File: config.mk
export PLATFORM = asap7
export DESIGN_NAME = ecc_scrub_ctrl_flat
export DESIGN_NICKNAME = d
export VERILOG_FILES = /design/src/rtl/ecc_scrub_ctrl_if.sv /design/src/rtl/ecc_scrub_ctrl.sv /design/src/flat_wrapper.sv
export SDC_FILE = /design/constraint.sdc
export NUM_CORES = 1
export LEC_CHECK = 0
export BUFFER_PORTS_ARGS = -buffer_cell BUFx3_ASAP7_75t_R
export CELL_PAD_IN_SITES_DETAIL_PLACEMENT = 2
export CELL_PAD_IN_SITES_GLOBAL_PLACEMENT = 2
export CORE_MARGIN = 1
export CORE_UTILIZATION = 34
export CORNER = BC
export CTS_CLUSTER_SIZE = 14
export DETAILED_ROUTE_END_ITERATION = 12
export GPL_ROUTABILITY_DRIVEN = 0
export PLACE_DENSITY_LB_ADDON = 0.05
export RECOVER_POWER = 100
export SYNTH_ARGS = -nofsm -noshare
export SYNTH_HDL_FRONTEND = slang
export SYNTH_SLANG_ARGS = --single-unit
File: constraint.sdc
# times in ps, capacitances in fF
create_clock -name i_clk -period 560 [get_ports i_clk]
set_input_delay 84 -clock i_clk [delete_from_list [all_inputs] [get_ports i_clk]]
set_output_delay 84 -clock i_clk [all_outputs]
set_load 10 [all_outputs]
File: src/rtl/ecc_scrub_ctrl_if.sv
// ecc_scrub_ctrl_if
//   Bundles the decoded-read input, the registered read response, the
//   scrub write-back handshake and the error counter/log status of
//   ecc_scrub_ctrl.
//   master : read issuer / array / status consumer (drives rd_*, wb_ack, clears)
//   slave  : ecc_scrub_ctrl
interface ecc_scrub_ctrl_if #(
    parameter int AW = 10,
    parameter int CW = 16
);
    // decoded read word
    logic          rd_vld;
    logic [AW-1:0] rd_addr;
    logic [63:0]   data;
    logic [7:0]    syn;
    logic          err;
    logic          sgl;
    logic          dbl;
    // read response
    logic          rsp_vld;
    logic [63:0]   rsp_data;
    logic          rsp_err;
    // scrub write-back
    logic          wb_req;
    logic [AW-1:0] wb_addr;
    logic [63:0]   wb_data;
    logic          wb_ack;
    logic          busy;
    // counters / log / interrupt
    logic [CW-1:0] sec_cnt;
    logic [CW-1:0] ded_cnt;
    logic          cnt_clr;
    logic          log_vld;
    logic [AW-1:0] log_addr;
    logic [7:0]    log_syn;
    logic          log_dbl;
    logic          log_clr;
    logic          irq;

    modport master (
        output rd_vld, rd_addr, data, syn, err, sgl, dbl, wb_ack, cnt_clr, log_clr,
        input  rsp_vld, rsp_data, rsp_err, wb_req, wb_addr, wb_data, busy,
               sec_cnt, ded_cnt, log_vld, log_addr, log_syn, log_dbl, irq
    );

    modport slave (
        input  rd_vld, rd_addr, data, syn, err, sgl, dbl, wb_ack, cnt_clr, log_clr,
        output rsp_vld, rsp_data, rsp_err, wb_req, wb_addr, wb_data, busy,
               sec_cnt, ded_cnt, log_vld, log_addr, log_syn, log_dbl, irq
    );
endinterface

File: src/rtl/ecc_scrub_ctrl.sv
// ecc_scrub_ctrl
//   Consumer of the 64-bit SEC-DED decoder on the cache read path.
//   - Registers every decoded word as a read response (1-cycle latency).
//   - On a single-bit error, writes the corrected word back to the array
//     through a req/ack handshake (one scrub at a time, no queueing).
//   - Keeps saturating SEC/DED counters, a first-error log with a single
//     upgrade to a double error, and a sticky double-error interrupt.
// Ports
//   i_clk : clock, all state on rising edge
//   i_rst : asynchronous active-high reset
//   bus   : ecc_scrub_ctrl_if.slave (read, response, write-back, status)
module ecc_scrub_ctrl #(
    parameter int AW = 10,
    parameter int CW = 16
) (
    input  logic           i_clk,
    input  logic           i_rst,
    ecc_scrub_ctrl_if.slave bus
);

    typedef enum logic {IDLE = 1'b0, WB = 1'b1} state_t;

    state_t        r_state;
    state_t        w_state_nxt;
    logic          w_wb_req;
    logic          w_busy;

    logic          r_rsp_vld;
    logic [63:0]   r_rsp_data;
    logic          r_rsp_err;
    logic [AW-1:0] r_wb_addr;
    logic [63:0]   r_wb_data;
    logic [CW-1:0] r_sec_cnt;
    logic [CW-1:0] r_ded_cnt;
    logic          r_log_vld;
    logic [AW-1:0] r_log_addr;
    logic [7:0]    r_log_syn;
    logic          r_log_dbl;
    logic          r_irq;

    logic          w_sgl;
    logic          w_dbl;
    logic          w_log_ev;
    logic          w_log_cap;

    assign w_sgl    = bus.rd_vld & bus.sgl;
    assign w_dbl    = bus.rd_vld & bus.dbl;
    // ERR alone (no SGL/DBL) is not an error and never reaches the log
    assign w_log_ev = bus.rd_vld & bus.err & (bus.sgl | bus.dbl);
    // capture into an empty (or just-cleared) log, or upgrade a single-error
    // entry to a double once; a double entry is never replaced
    assign w_log_cap = w_log_ev &
                       (bus.log_clr | ~r_log_vld |
                        (~r_log_dbl & bus.dbl));

    // ---------------- scrub FSM ----------------
    always_ff @(posedge i_clk or posedge i_rst) begin
        if (i_rst) r_state <= IDLE;
        else       r_state <= w_state_nxt;
    end

    always_comb begin
        w_state_nxt = r_state;
        case (r_state)
            IDLE:    if (w_sgl)      w_state_nxt = WB;
            WB:      if (bus.wb_ack) w_state_nxt = IDLE;
            default:                 w_state_nxt = IDLE;
        endcase
    end

    // outputs decode straight from the state register, so BUSY is registered
    always_comb begin
        w_wb_req = 1'b0;
        w_busy   = 1'b0;
        if (r_state == WB) begin
            w_wb_req = 1'b1;
            w_busy   = 1'b1;
        end
    end

    // write-back payload is loaded only on the IDLE->WB edge and held in WB
    always_ff @(posedge i_clk or posedge i_rst) begin
        if (i_rst) begin
            r_wb_addr <= '0;
            r_wb_data <= '0;
        end else if (r_state == IDLE && w_sgl) begin
            r_wb_addr <= bus.rd_addr;
            r_wb_data <= bus.data;
        end
    end

    // ---------------- response path ----------------
    always_ff @(posedge i_clk or posedge i_rst) begin
        if (i_rst) begin
            r_rsp_vld  <= 1'b0;
            r_rsp_data <= '0;
            r_rsp_err  <= 1'b0;
        end else begin
            r_rsp_vld  <= bus.rd_vld;
            r_rsp_data <= bus.data;
            r_rsp_err  <= w_dbl;
        end
    end

    // ---------------- counters ----------------
    always_ff @(posedge i_clk or posedge i_rst) begin
        if (i_rst) begin
            r_sec_cnt <= '0;
            r_ded_cnt <= '0;
        end else if (bus.cnt_clr) begin
            r_sec_cnt <= '0;
            r_ded_cnt <= '0;
        end else begin
            if (w_sgl && r_sec_cnt != '1) r_sec_cnt <= r_sec_cnt + 1'b1;
            if (w_dbl && r_ded_cnt != '1) r_ded_cnt <= r_ded_cnt + 1'b1;
        end
    end

    // ---------------- log / irq ----------------
    always_ff @(posedge i_clk or posedge i_rst) begin
        if (i_rst) begin
            r_log_vld  <= 1'b0;
            r_log_addr <= '0;
            r_log_syn  <= '0;
            r_log_dbl  <= 1'b0;
        end else if (w_log_cap) begin
            r_log_vld  <= 1'b1;
            r_log_addr <= bus.rd_addr;
            r_log_syn  <= bus.syn;
            r_log_dbl  <= bus.dbl;
        end else if (bus.log_clr) begin
            r_log_vld  <= 1'b0;
            r_log_dbl  <= 1'b0;
        end
    end

    always_ff @(posedge i_clk or posedge i_rst) begin
        if (i_rst)             r_irq <= 1'b0;
        else if (w_dbl)        r_irq <= 1'b1;
        else if (bus.log_clr)  r_irq <= 1'b0;
    end

    assign bus.rsp_vld  = r_rsp_vld;
    assign bus.rsp_data = r_rsp_data;
    assign bus.rsp_err  = r_rsp_err;
    assign bus.wb_req   = w_wb_req;
    assign bus.busy     = w_busy;
    assign bus.wb_addr  = r_wb_addr;
    assign bus.wb_data  = r_wb_data;
    assign bus.sec_cnt  = r_sec_cnt;
    assign bus.ded_cnt  = r_ded_cnt;
    assign bus.log_vld  = r_log_vld;
    assign bus.log_addr = r_log_addr;
    assign bus.log_syn  = r_log_syn;
    assign bus.log_dbl  = r_log_dbl;
    assign bus.irq      = r_irq;

endmodule

File: src/flat_wrapper.sv
// flat-port wrapper written by rule: the top's interface ports become plain ports
module ecc_scrub_ctrl_flat 
#(
    parameter int AW = 10,
    parameter int CW = 16
)
  (i_clk, i_rst, bus_rd_vld, bus_rd_addr, bus_data, bus_syn, bus_err, bus_sgl, bus_dbl, bus_wb_ack, bus_cnt_clr, bus_log_clr, bus_rsp_vld, bus_rsp_data, bus_rsp_err, bus_wb_req, bus_wb_addr, bus_wb_data, bus_busy, bus_sec_cnt, bus_ded_cnt, bus_log_vld, bus_log_addr, bus_log_syn, bus_log_dbl, bus_irq);
  ecc_scrub_ctrl_if #(.AW(AW), .CW(CW)) bus_i ();
  input  logic i_clk;
  input  logic i_rst;
  input wire logic [$bits(bus_i.rd_vld)-1:0] bus_rd_vld;
  input wire logic [$bits(bus_i.rd_addr)-1:0] bus_rd_addr;
  input wire logic [$bits(bus_i.data)-1:0] bus_data;
  input wire logic [$bits(bus_i.syn)-1:0] bus_syn;
  input wire logic [$bits(bus_i.err)-1:0] bus_err;
  input wire logic [$bits(bus_i.sgl)-1:0] bus_sgl;
  input wire logic [$bits(bus_i.dbl)-1:0] bus_dbl;
  input wire logic [$bits(bus_i.wb_ack)-1:0] bus_wb_ack;
  input wire logic [$bits(bus_i.cnt_clr)-1:0] bus_cnt_clr;
  input wire logic [$bits(bus_i.log_clr)-1:0] bus_log_clr;
  output wire logic [$bits(bus_i.rsp_vld)-1:0] bus_rsp_vld;
  output wire logic [$bits(bus_i.rsp_data)-1:0] bus_rsp_data;
  output wire logic [$bits(bus_i.rsp_err)-1:0] bus_rsp_err;
  output wire logic [$bits(bus_i.wb_req)-1:0] bus_wb_req;
  output wire logic [$bits(bus_i.wb_addr)-1:0] bus_wb_addr;
  output wire logic [$bits(bus_i.wb_data)-1:0] bus_wb_data;
  output wire logic [$bits(bus_i.busy)-1:0] bus_busy;
  output wire logic [$bits(bus_i.sec_cnt)-1:0] bus_sec_cnt;
  output wire logic [$bits(bus_i.ded_cnt)-1:0] bus_ded_cnt;
  output wire logic [$bits(bus_i.log_vld)-1:0] bus_log_vld;
  output wire logic [$bits(bus_i.log_addr)-1:0] bus_log_addr;
  output wire logic [$bits(bus_i.log_syn)-1:0] bus_log_syn;
  output wire logic [$bits(bus_i.log_dbl)-1:0] bus_log_dbl;
  output wire logic [$bits(bus_i.irq)-1:0] bus_irq;
  assign bus_i.rd_vld = bus_rd_vld;
  assign bus_i.rd_addr = bus_rd_addr;
  assign bus_i.data = bus_data;
  assign bus_i.syn = bus_syn;
  assign bus_i.err = bus_err;
  assign bus_i.sgl = bus_sgl;
  assign bus_i.dbl = bus_dbl;
  assign bus_i.wb_ack = bus_wb_ack;
  assign bus_i.cnt_clr = bus_cnt_clr;
  assign bus_i.log_clr = bus_log_clr;
  assign bus_rsp_vld = bus_i.rsp_vld;
  assign bus_rsp_data = bus_i.rsp_data;
  assign bus_rsp_err = bus_i.rsp_err;
  assign bus_wb_req = bus_i.wb_req;
  assign bus_wb_addr = bus_i.wb_addr;
  assign bus_wb_data = bus_i.wb_data;
  assign bus_busy = bus_i.busy;
  assign bus_sec_cnt = bus_i.sec_cnt;
  assign bus_ded_cnt = bus_i.ded_cnt;
  assign bus_log_vld = bus_i.log_vld;
  assign bus_log_addr = bus_i.log_addr;
  assign bus_log_syn = bus_i.log_syn;
  assign bus_log_dbl = bus_i.log_dbl;
  assign bus_irq = bus_i.irq;
  ecc_scrub_ctrl #(.AW(AW), .CW(CW)) u_core (.i_clk(i_clk), .i_rst(i_rst), .bus(bus_i));
endmodule
; Word level (Yosys, flattened, before mapping)
; Cells that the tools add are included.
; W data, S select, Z words.
[totals]
input_bits = 91
wordCells = 48
reg_bits = 194
[op_classes]
addsub = 2
n_eq_ne = 2
reduce_logical = 7
muxes = 12
n_bitwise = 12
[op_table]
columns = cell, count
row1 = $mux W16, 4
row2 = $add A16 B1 Y16 const B, 2
row3 = $ne A16 B16 Y1 const B, 2
row4 = $reduce_bool A2 Y1, 4
row5 = $mux W1, 7
row6 = $and A1 B1 Y1, 6
row7 = $logic_and A1 B1 Y1, 3
row8 = $not A1 Y1, 3
row9 = $or A1 B1 Y1, 3
row10 = $pmux W1 S2, 1

; Logic depth before layout (Yosys ltp)
; Gate-level depths: netlist of run 1.
[depth]
word_depth = 5
depth_mapped = 7
ltp_nobuf = 5

; Least setup slack after synthesis of run 1
; OpenSTA, ideal clock, no wires.
[synth_path]
path_kind = register to output
startpoint = reg u_core.r_state
endpoint = out bus_wb_req
t_arrival_ps = 147.0
path_slack_ps = 329.0
required_ps = 476.0
path_stages_with_launch = 4
cell_sequence = DFFASRHQNx1 -> BUFx2 -> INVx1 -> BUFx2
[synth_between]
elab_chain_len = 1
[synth_rtl]
columns = item, line
row1 = from (decl), ecc_scrub_ctrl.sv:23  ; state_t r_state;
row2 = from (signal assigned), ecc_scrub_ctrl.sv:59  ; else r_state <= w_state_nxt;
row3 = $mux W1, -
row4 = to (decl), flat_wrapper.sv:24  ; output wire logic [$bits(bus_i.wb_req)-1:0] bus_wb_req;
; Every way passes these cells.

; Worst setup path in the final report of run 1
[layout_path]
startpoint = reg u_core.r_state
endpoint = reg u_core.r_wb_data[31], in the netlist u_core.bus.wb_data[31]
[layout_between]
elab_chain_len = 2
[layout_rtl]
columns = item, line
row1 = $not A1 Y1, ecc_scrub_ctrl.sv:86  ; end else if (r_state == IDLE && w_sgl) begin
row2 = $logic_and A1 B1 Y1, ecc_scrub_ctrl.sv:86
row3 = to (signal assigned), ecc_scrub_ctrl.sv:88  ; r_wb_data <= bus.data;
row4 = to (decl), ecc_scrub_ctrl.sv:32  ; logic [63:0] r_wb_data;
; Every way passes these cells.
; A chain may end at the register's enable or synchronous reset.

==> results of run 1 <==
-- cells in the final DEF (no fill, tap or decap), types with 16 or more instances in the layout --
master and instances:
NAND2x1 30, BUFx3 26, INVx1 199, OA21x2 98, AND3x1 20, TIEHIx1 194
BUFx10 16, AO21x1 91, NOR2x1 16, BUFx2 268, DFFASRHQNx1 194
-- cell families after synthesis --
| logic type | count (synthesis) | share of synthesized area |
|---|---|---|
| AOI/OAI and AO/OA | 218 | 0.186 |
| other | 1 | 0.000365 |
| DFF | 194 | 0.614 |
| buffers and inverters | 238 | 0.0999 |
| and+or+nand+nor | 123 | 0.0990 |
-- power groups by stage --
stage	Clock, mW	Sequential [mW]	Combinational (mW)
6_report	0.412	0.524	0.500
5_1_grt	0.435	0.527	0.518
4_1_cts	0.421	0.524	0.536
3_5_place_dp	0	0.534	0.536
3_3_place_gp	0	0.533	0.533
2_1_floorplan	0	0.535	0.394
-- worst paths after layout --
| kind | start | to | slack (ps) | cells after the start |
|---|---|---|---|---|
| worst max-delay path | u_core.r_state | u_core.bus.wb_data[31] | 192 | 3 |
| worst min-delay path | bus_data[61] | u_core.bus.rsp_data[61] | 17 | 1 |
| worst max register to register | u_core.r_state | u_core.bus.wb_data[31] | 192 | 3 |
| worst min register to register | u_core.bus.ded_cnt[15] | u_core.bus.ded_cnt[15] | 42 | 1 |
| max in group asynchronous | i_rst | u_core.bus.wb_addr[4] | 226 | 3 |
| min in group asynchronous | i_rst | u_core.bus.rsp_data[5] | 124 | 2 |
-- worst reg2reg max path, stage delays in order (launching register included) --
cell	delay (ps)
DFFASRHQNx1	98
NAND2x1	106
BUFx2	79
OA21x2	68
-- metal layers --
layer | wire length, microns | vias to the layer above
M4 | 316 | 172
M6 | 0 | 0
M7 | 0 | -
M1 | - | 3159
M5 | 159 | 0
M3 | 1460 | 446
M2 | 1150 | 4807
-- area by class of cell --
class                           count  area (sq um)
Tie cell                          194          8.49
Multi-Input combinational cell    341          34.1
Inverter                          199          8.70
Sequential cell                   194          73.5
Tap cell                          138          4.02
Clock inverter                      7         0.598
Fill cell                        2354           194
Timing Repair Buffer              291          21.6
Clock buffer                       23          4.29
-- sequential cells by signal, indices dropped and copies added (netlist names) --
register and count:
u_core.bus.rsp_data 64, u_core.bus.ded_cnt 16, u_core.bus.log_dbl 1, u_core.bus.irq 1, u_core.bus.sec_cnt 16, u_core.bus.log_syn 8
u_core.bus.log_vld 1, u_core.bus.wb_data 64, u_core.bus.log_addr 10, u_core.r_state 1, u_core.bus.rsp_vld 1, u_core.bus.rsp_err 1
u_core.bus.wb_addr 10
==> impl_metrics.ini, run 1 <==
[outcome]
status = complete, but fails checks
violations = capacitance limit, slew limit

[worst_setup_path]
critPathBufInv = 1
crit_slowest_cell = DFFASRHQNx1
worstPathMaxFanout = 55
cp-end-kind = register
start_kind = register
path_class = register to register
max_stage_delay_ps = 98
crit_chain = NAND2x1 -> BUFx2 -> OA21x2
path_delay_family = flip-flops
cp.required_ps = 609
cp.arrival_ps = 416

[floorplanning]
core_area_sq_um = 349
dieWidth_microns = 20.8
rows = 69
die_area_sq_um = 431
start_util = 0.343
die_y_microns = 20.8
ios = 286

[route]
drc_errors = 0
wl_per_cell_microns = 2.23
drtIter0Drc = 159
drtPass1Iterations = 4
ant_nets = 0
vias = 8584
post_drt_via_cell_ratio = 6.19
finalWirelength_mm = 3.09

[clock_network]
post-cts-setup-buffer-count = 0
cts_buffers = 17
cts_resized = 0
cts_hold_buf = 0
clock_sinks = 194
clkLatencyLatePin_ps = 66
clkTransAtPathRegs_ps = 15
htreeDepth = 4
clockBufferDepth = 2
cts_tree = done
ctsRootBufferMaster = BUFx4

[global_route]
globalRouteTotalUtil = 0.0872
grt_start_max_net_pins = 69
grt.overflow.total = 0
use_m3 = 0.171
grt_pass1_vias = 8472
top_usage_layer = M2
globalRoutem4Util = 0.0446
grt_first_pass_wirelength_mm = 4.71
grt.m2_usage = 0.183

[final_layout]
finalInstanceArea_sq_um = 155
instances_no_fill = 1387
final_nets = 1329
fin_util = 0.445
syn_to_final_growth_pct = 29.8
n_antenna_cell = 0
drive_gt1_frac = 0.359

[power_and_ir_drop]
seq_power_share = 0.365
peakVddDrop_mv = 2.29
p_leak_nw = 66.8
switchingPower_uw = 562
comb_power_share = 0.348
p_total_mw = 1.44
p_int_uw = 874
powerDensity_mw_per_mm2 = 9250
switching_share = 0.391
pwr-share-clk = 0.287

[synthesis]
ys_seq_area_frac = 0.614
synth_area_leaders = DFFASRHQNx1 (61%), OA21x2 (8.4%), INVx1 (7.2%), AO21x1 (6.6%), NAND2x1 (2.1%)
syn_inst = 774
synth_most_common_cell = INVx1
avgSynthCellArea_sq_um = 0.155
ys_ff_latch = 194
synthFlopType = DFFASRHQNx1
synthArstFlopShare = 1.00
synth_warnings = 1
ys_types = 35
synthDominantCellAreaShare = 0.614
yosys.area.top_type = DFFASRHQNx1
synth_area_sq_um = 120
yosys-top-cells-count = INVx1 (198), DFFASRHQNx1 (194), OA21x2 (98), AO21x1 (91), BUFx2 (32)

[timing]
finalMaxSlewViolations = 69
finalSetupTns_ps = 0
final.period_utilization = 0.657
rsz0062_at_grt = no
slew-limit-headroom = -0.362
worst_slew_pin_slew_ps = 436
fin_ws_ps = 192
hold_viol_final = 0
fin_crit_ps = 368
fin_hold_ws_ps = 17.1
fin_skew_ps = 5.24
max_freq_ghz = 2.72
setup_viol = 0

[place]
pre_cts_slack_ps = 251
portBuffers = 285
hpwl_mm = 2.30
place_area_sq_um = 155
dp_cells = 1357

[min_path]
min-delay-path-class = primary input to register

[job]
maxCapViolCount = 1
Power figures use the tool's default switching activity.
==> inputs of run 2 (changes only) <==
ABC_AREA = 1   (was not set)
clock period = 360 ps   (was 560 ps; I/O delays follow)
==> impl_metrics.ini, run 2 <==
[floorplanning]
core_area_sq_um = 358
rows = 70
die_area_sq_um = 440
die_y_microns = 21.0
start_util = 0.342
ios = 286
dieWidth_microns = 21.0

[route]
drtIter0Drc = 165
post_drt_via_cell_ratio = 5.76
ant_nets = 0
drtPass1Iterations = 4
vias = 9215
wl_m4_microns = 284
finalWirelength_mm = 3.33
drc_errors = 0
wl_m3_mm = 1.63
wl_m2_mm = 1.27
wl_per_cell_microns = 2.08

[power_and_ir_drop]
peakVddDrop_mv = 4.38
comb_power_share = 0.343
p_int_mw = 1.32
switching_share = 0.407
p_leak_nw = 74.0
powerDensity_mw_per_mm2 = 13000
switchingPower_uw = 904
pwr-share-clk = 0.297
seq_power_share = 0.360

[synthesis]
synthDominantCellAreaShare = 0.600
synth_warnings = 1
synth_area_leaders = DFFASRHQNx1 (60%), NOR2x1 (8.4%), INVx1 (7.5%), AO21x1 (7.1%), NAND2x1 (4.9%)
synthFlopType = DFFASRHQNx1
synth_most_common_cell = INVx1
ys_types = 22
avgSynthCellArea_sq_um = 0.149
ys_seq_area_frac = 0.600
syn_inst = 824
yosys-top-cells-count = INVx1 (211), DFFASRHQNx1 (194), NOR2x1 (118), AO21x1 (100), NAND2x1 (68)
synthArstFlopShare = 1.00
ys_ff_latch = 194
synth_area_sq_um = 123
yosys.area.top_type = DFFASRHQNx1

[timing]
rsz0062_at_grt = no
final.period_utilization = 0.733
slew-limit-headroom = 0.310
fin_ws_ps = 96.0
setup_viol = 0
hold_viol_final = 0
max_freq_ghz = 3.79
finalSetupTns_ps = 0
worst_slew_pin_slew_ps = 221
fin_skew_ps = 5.68
finalMaxSlewViolations = 0
fin_crit_ps = 264

[global_route]
grt_start_max_net_pins = 87
grt_pass1_vias = 9383
globalRouteTotalUtil = 0.0931
grt.overflow.total = 0
grt_first_pass_wirelength_mm = 5.11

[worst_setup_path]
critPathBufInv = 1
path_class = register to register
crit_chain = AND3x1 -> BUFx2 -> NOR2x1 -> AO21x1
cp.arrival_ps = 322
max_stage_delay_ps = 101
start_kind = register
cp.required_ps = 418
worstPathMaxFanout = 33
cp-end-kind = register
crit_slowest_cell = AND3x1
path_delay_family = simple AND/OR/NAND/NOR gates

[final_layout]
final_nets = 1537
n_antenna_cell = 0
syn_to_final_growth_pct = 39.2
instances_no_fill = 1599
fin_util = 0.476
mostFrequentLayoutCell = BUFx2
final_cell_mix = BUFx2 (412), INVx1 (211), DFFASRHQNx1 (194), TIEHIx1 (194), NOR2x1 (122)
drive_gt1_frac = 0.343

[outcome]
status = completed

[place]
portBuffers = 285
pre_cts_slack_ps = 123
hpwl_mm = 2.34
dp_cells = 1425

[clock_network]
cts_tree = done
htreeDepth = 4
clockBufferDepth = 2
ctsRootBufferMaster = BUFx4
clkLatencyLatePin_ps = 66
clkTransAtPathRegs_ps = 15
cts_buffers = 17
clock_sinks = 194

[job]
maxCapViolCount = 0

[min_path]
min-delay-path-class = primary input to register
## run 2: cell types whose count changed after synthesis, sizes merged, moves of 12 or more
cell	before	now
AOI21	6	20
BUF	39	27
INV	199	212
NAND2	30	69
NOR2	16	124
OA21	98	3
OAI21	6	18
OR3	15	1
OR4	17	0
XOR2	0	19
## run 2: worst paths after layout
check | startpoint | end | slack, ps | cells after the start
max reg2reg | u_core.r_state | u_core.bus.wb_addr[2] | 96 | 4
min in group asynchronous | i_rst | u_core.bus.rsp_data[53] | 9 | 2
min reg2reg | u_core.bus.log_dbl | u_core.bus.log_dbl | 42 | 1
min | bus_syn[5] | u_core.bus.log_syn[5] | 8 | 3
max in group asynchronous | i_rst | u_core.bus.log_addr[6] | 188 | 3
max | u_core.r_state | u_core.bus.wb_addr[2] | 96 | 4
## run 2: cells by family after synthesis
family | after synthesis | synth area share
AO/OA/AOI/OAI | 143 | 0.113
XOR/XNOR | 19 | 0.0249
buffers and inverters | 239 | 0.0920
flip-flops | 194 | 0.600
other | 1 | 0.000357
AND/OR/NAND/NOR | 228 | 0.170
## run 2: routing by layer
metal | share of wire | global-route usage
M3 | 0.49 | 0.191
M4 | 0.085 | 0.0364
M7 | 0 | 0
M2 | 0.38 | 0.200
M5 | 0.045 | 0.0291
M6 | 0 | 0
## run 2: area by class of cell
cell class                      count  area, sq um
Clock buffer                       23         4.33
Clock inverter                      9         1.04
Fill cell                        2592          188
Inverter                          212         9.32
Multi-Input combinational cell    390         37.4
Sequential cell                   194         73.5
Tap cell                          140         4.08
Tie cell                          194         8.49
Timing Repair Buffer              437         32.4
## run 2: through the flow
| step | total power, mW | area, sq um | hold slack (ps) |
|---|---|---|---|
| finish | 2.22 | 171 | 8.30 |
| global route | 2.29 | 171 | 2.58 |
| CTS | 2.29 | 175 | 0.260 |
| detailed placement | 1.59 | 159 | 41.0 |
| global placement | 1.59 | 159 | 41.0 |
| floorplan | 1.37 | 131 | 38.8 |
## run 2: timing repair
item / in CTS / in global routing
gates resized for setup: 0 / 0
endpoints found under the setup margin: 0 / 0
hold buffers: 140 / 2
endpoints found under the hold margin: 136 / 2
setup buffers: 0 / 0
## run 2: tightest hold or removal path: cells and delay by family
family / cells / cell delay [ps]
AOI/OAI and AO/OA: 1 / 12
and+or+nand+nor: 1 / 10
buffers and inverters: 1 / 10
## run 2: power groups by stage
stage,clock network [mW],logic (mW),registers [mW]
global route,0.698,0.789,0.806
finish,0.660,0.763,0.801
detailed placement,0,0.776,0.815
global placement,0,0.773,0.813
floorplan,0,0.555,0.812
CTS,0.671,0.813,0.801
==> inputs of run 3 (changes only) <==
ABC_AREA = 0   (was 1)
clock period = 261 ps   (was 360 ps; I/O delays follow)
==> impl_metrics.ini, run 3 (synthesized netlist as in run 1, its figures left out) <==
[global_route]
grt_first_pass_wirelength_mm = 5.80
globalRouteTotalUtil = 0.107
grt_start_max_net_pins = 76
grt.overflow.total = 0
grt_pass1_vias = 10300

[clock_network]
clock_sinks = 194
htreeDepth = 4
cts_buffers = 17
ctsRootBufferMaster = BUFx4
clockBufferDepth = 2
cts_tree = done
clkLatencyLatePin_ps = 66
clkTransAtPathRegs_ps = 14
cts_resized = 0

[worst_setup_path]
cp-end-kind = register
cp.arrival_ps = 285
start_kind = register
path_class = register to register
worstPathMaxFanout = 14
cp.required_ps = 312

[route]
drc_errors = 0
wl_per_cell_microns = 2.31
post_drt_via_cell_ratio = 6.17
drtPass1Iterations = 4
finalWirelength_mm = 3.80
vias = 10100
ant_nets = 0
drtIter0Drc = 200

[final_layout]
multiInputGateArea_sq_um = 34.2
drive_gt1_frac = 0.470
ff_latch_area_sq_um = 73.5
mostFrequentLayoutCell = BUFx2
final_nets = 1584
syn_to_final_growth_pct = 46.0
n_antenna_cell = 0
nFillCells = 2523
final_cell_mix = BUFx2 (513), INVx1 (198), DFFASRHQNx1 (194), TIEHIx1 (194), OA21x2 (98)

[place]
portBuffers = 285
hpwl_mm = 2.36

[min_path]
min-delay-path-class = primary input to async pin

[floorplanning]
dieWidth_microns = 20.8
start_util = 0.343
ios = 286
rows = 69
die_y_microns = 20.8
die_area_sq_um = 431
core_area_sq_um = 349

[timing]
fin_crit_ps = 234
final.period_utilization = 0.896
max_freq_ghz = 4.28
rsz0062_at_grt = no
finalSetupTns_ps = 0
worst_slew_pin_slew_ps = 145
fin_skew_ps = 6.22
setup_viol = 0
finalMaxSlewViolations = 0
hold_viol_final = 0
slew-limit-headroom = 0.546

[power_and_ir_drop]
peakVddDrop_mv = 5.50
p_leak_nw = 78.8
powerDensity_mw_per_mm2 = 18300
p_total_mw = 3.20

[outcome]
status = completed

[job]
maxCapViolCount = 0
[run 3: worst max-delay path, stage by stage, from the launching register on]
cell,delay [ps]
DFFASRHQNx1,52
OR5x2,49
OR4x1,65
NAND3x2,28
AND3x2,23
[run 3: repair_timing]
action                                 CTS  global route
setup buffers                            0             0
endpoints found under the hold margin  184             0
hold buffers                           242             0
[run 3: worst paths after layout]
kind	endpoint	depth (start not counted)	startpoint	slack [ps]
max	u_core.bus.sec_cnt[3]	4	u_core.bus.sec_cnt[4]	27
min	u_core.bus.rsp_data[4]	3	i_rst	4
max reg2reg	u_core.bus.sec_cnt[3]	4	u_core.bus.sec_cnt[4]	27
min reg2reg	u_core.bus.ded_cnt[15]	1	u_core.bus.ded_cnt[15]	43
max in group asynchronous	u_core.bus.wb_data[34]	4	i_rst	145
min in group i_clk	u_core.bus.log_vld	4	bus_log_clr	5
[run 3: per-stage QoR]
| step | util | area (sq um) | setup slack [ps] | hold WS [ps] | std cells |
|---|---|---|---|---|---|
| floorplan | - | 128 | 43.3 | 29.2 | 967 |
| global placement | 0.447 | 156 | 48.4 | 40.1 | 1370 |
| detailed placement | 0.447 | 156 | 45.0 | 40.2 | 1370 |
| CTS | 0.513 | 179 | 41.4 | 1.24 | 1644 |
| global route | 0.501 | 175 | 19.3 | 1.22 | 1644 |
| finish | 0.501 | 175 | 27.2 | 4.39 | 1644 |
[run 3: layout make-up]
cell class / count / area share
sequential: 194 / 0.421
timing repair buffer: 546 / 0.231
multi-input combinational: 341 / 0.196
inverter: 199 / 0.0500
tie: 194 / 0.0485
tap: 138 / 0.0230
clock buffer: 20 / 0.0224
clock inverter: 12 / 0.00884
[run 3: metal layers]
metal	track usage	wire length (microns)
M7	0	0
M6	0	0
M5	0.0314	144
M4	0.0389	309
M3	0.232	1960
M2	0.221	1390
[run 3: power by group]
| part | total, mW | leakage (nW) | internal, mW | switching (mW) |
|---|---|---|---|---|
| Clock | 0.900 | 4.58 | 0.450 | 0.450 |
| Combinational | 1.18 | 51.4 | 0.398 | 0.783 |
| Sequential | 1.12 | 22.8 | 1.07 | 0.0535 |
| Total | 3.20 | 78.8 | 1.92 | 1.29 |
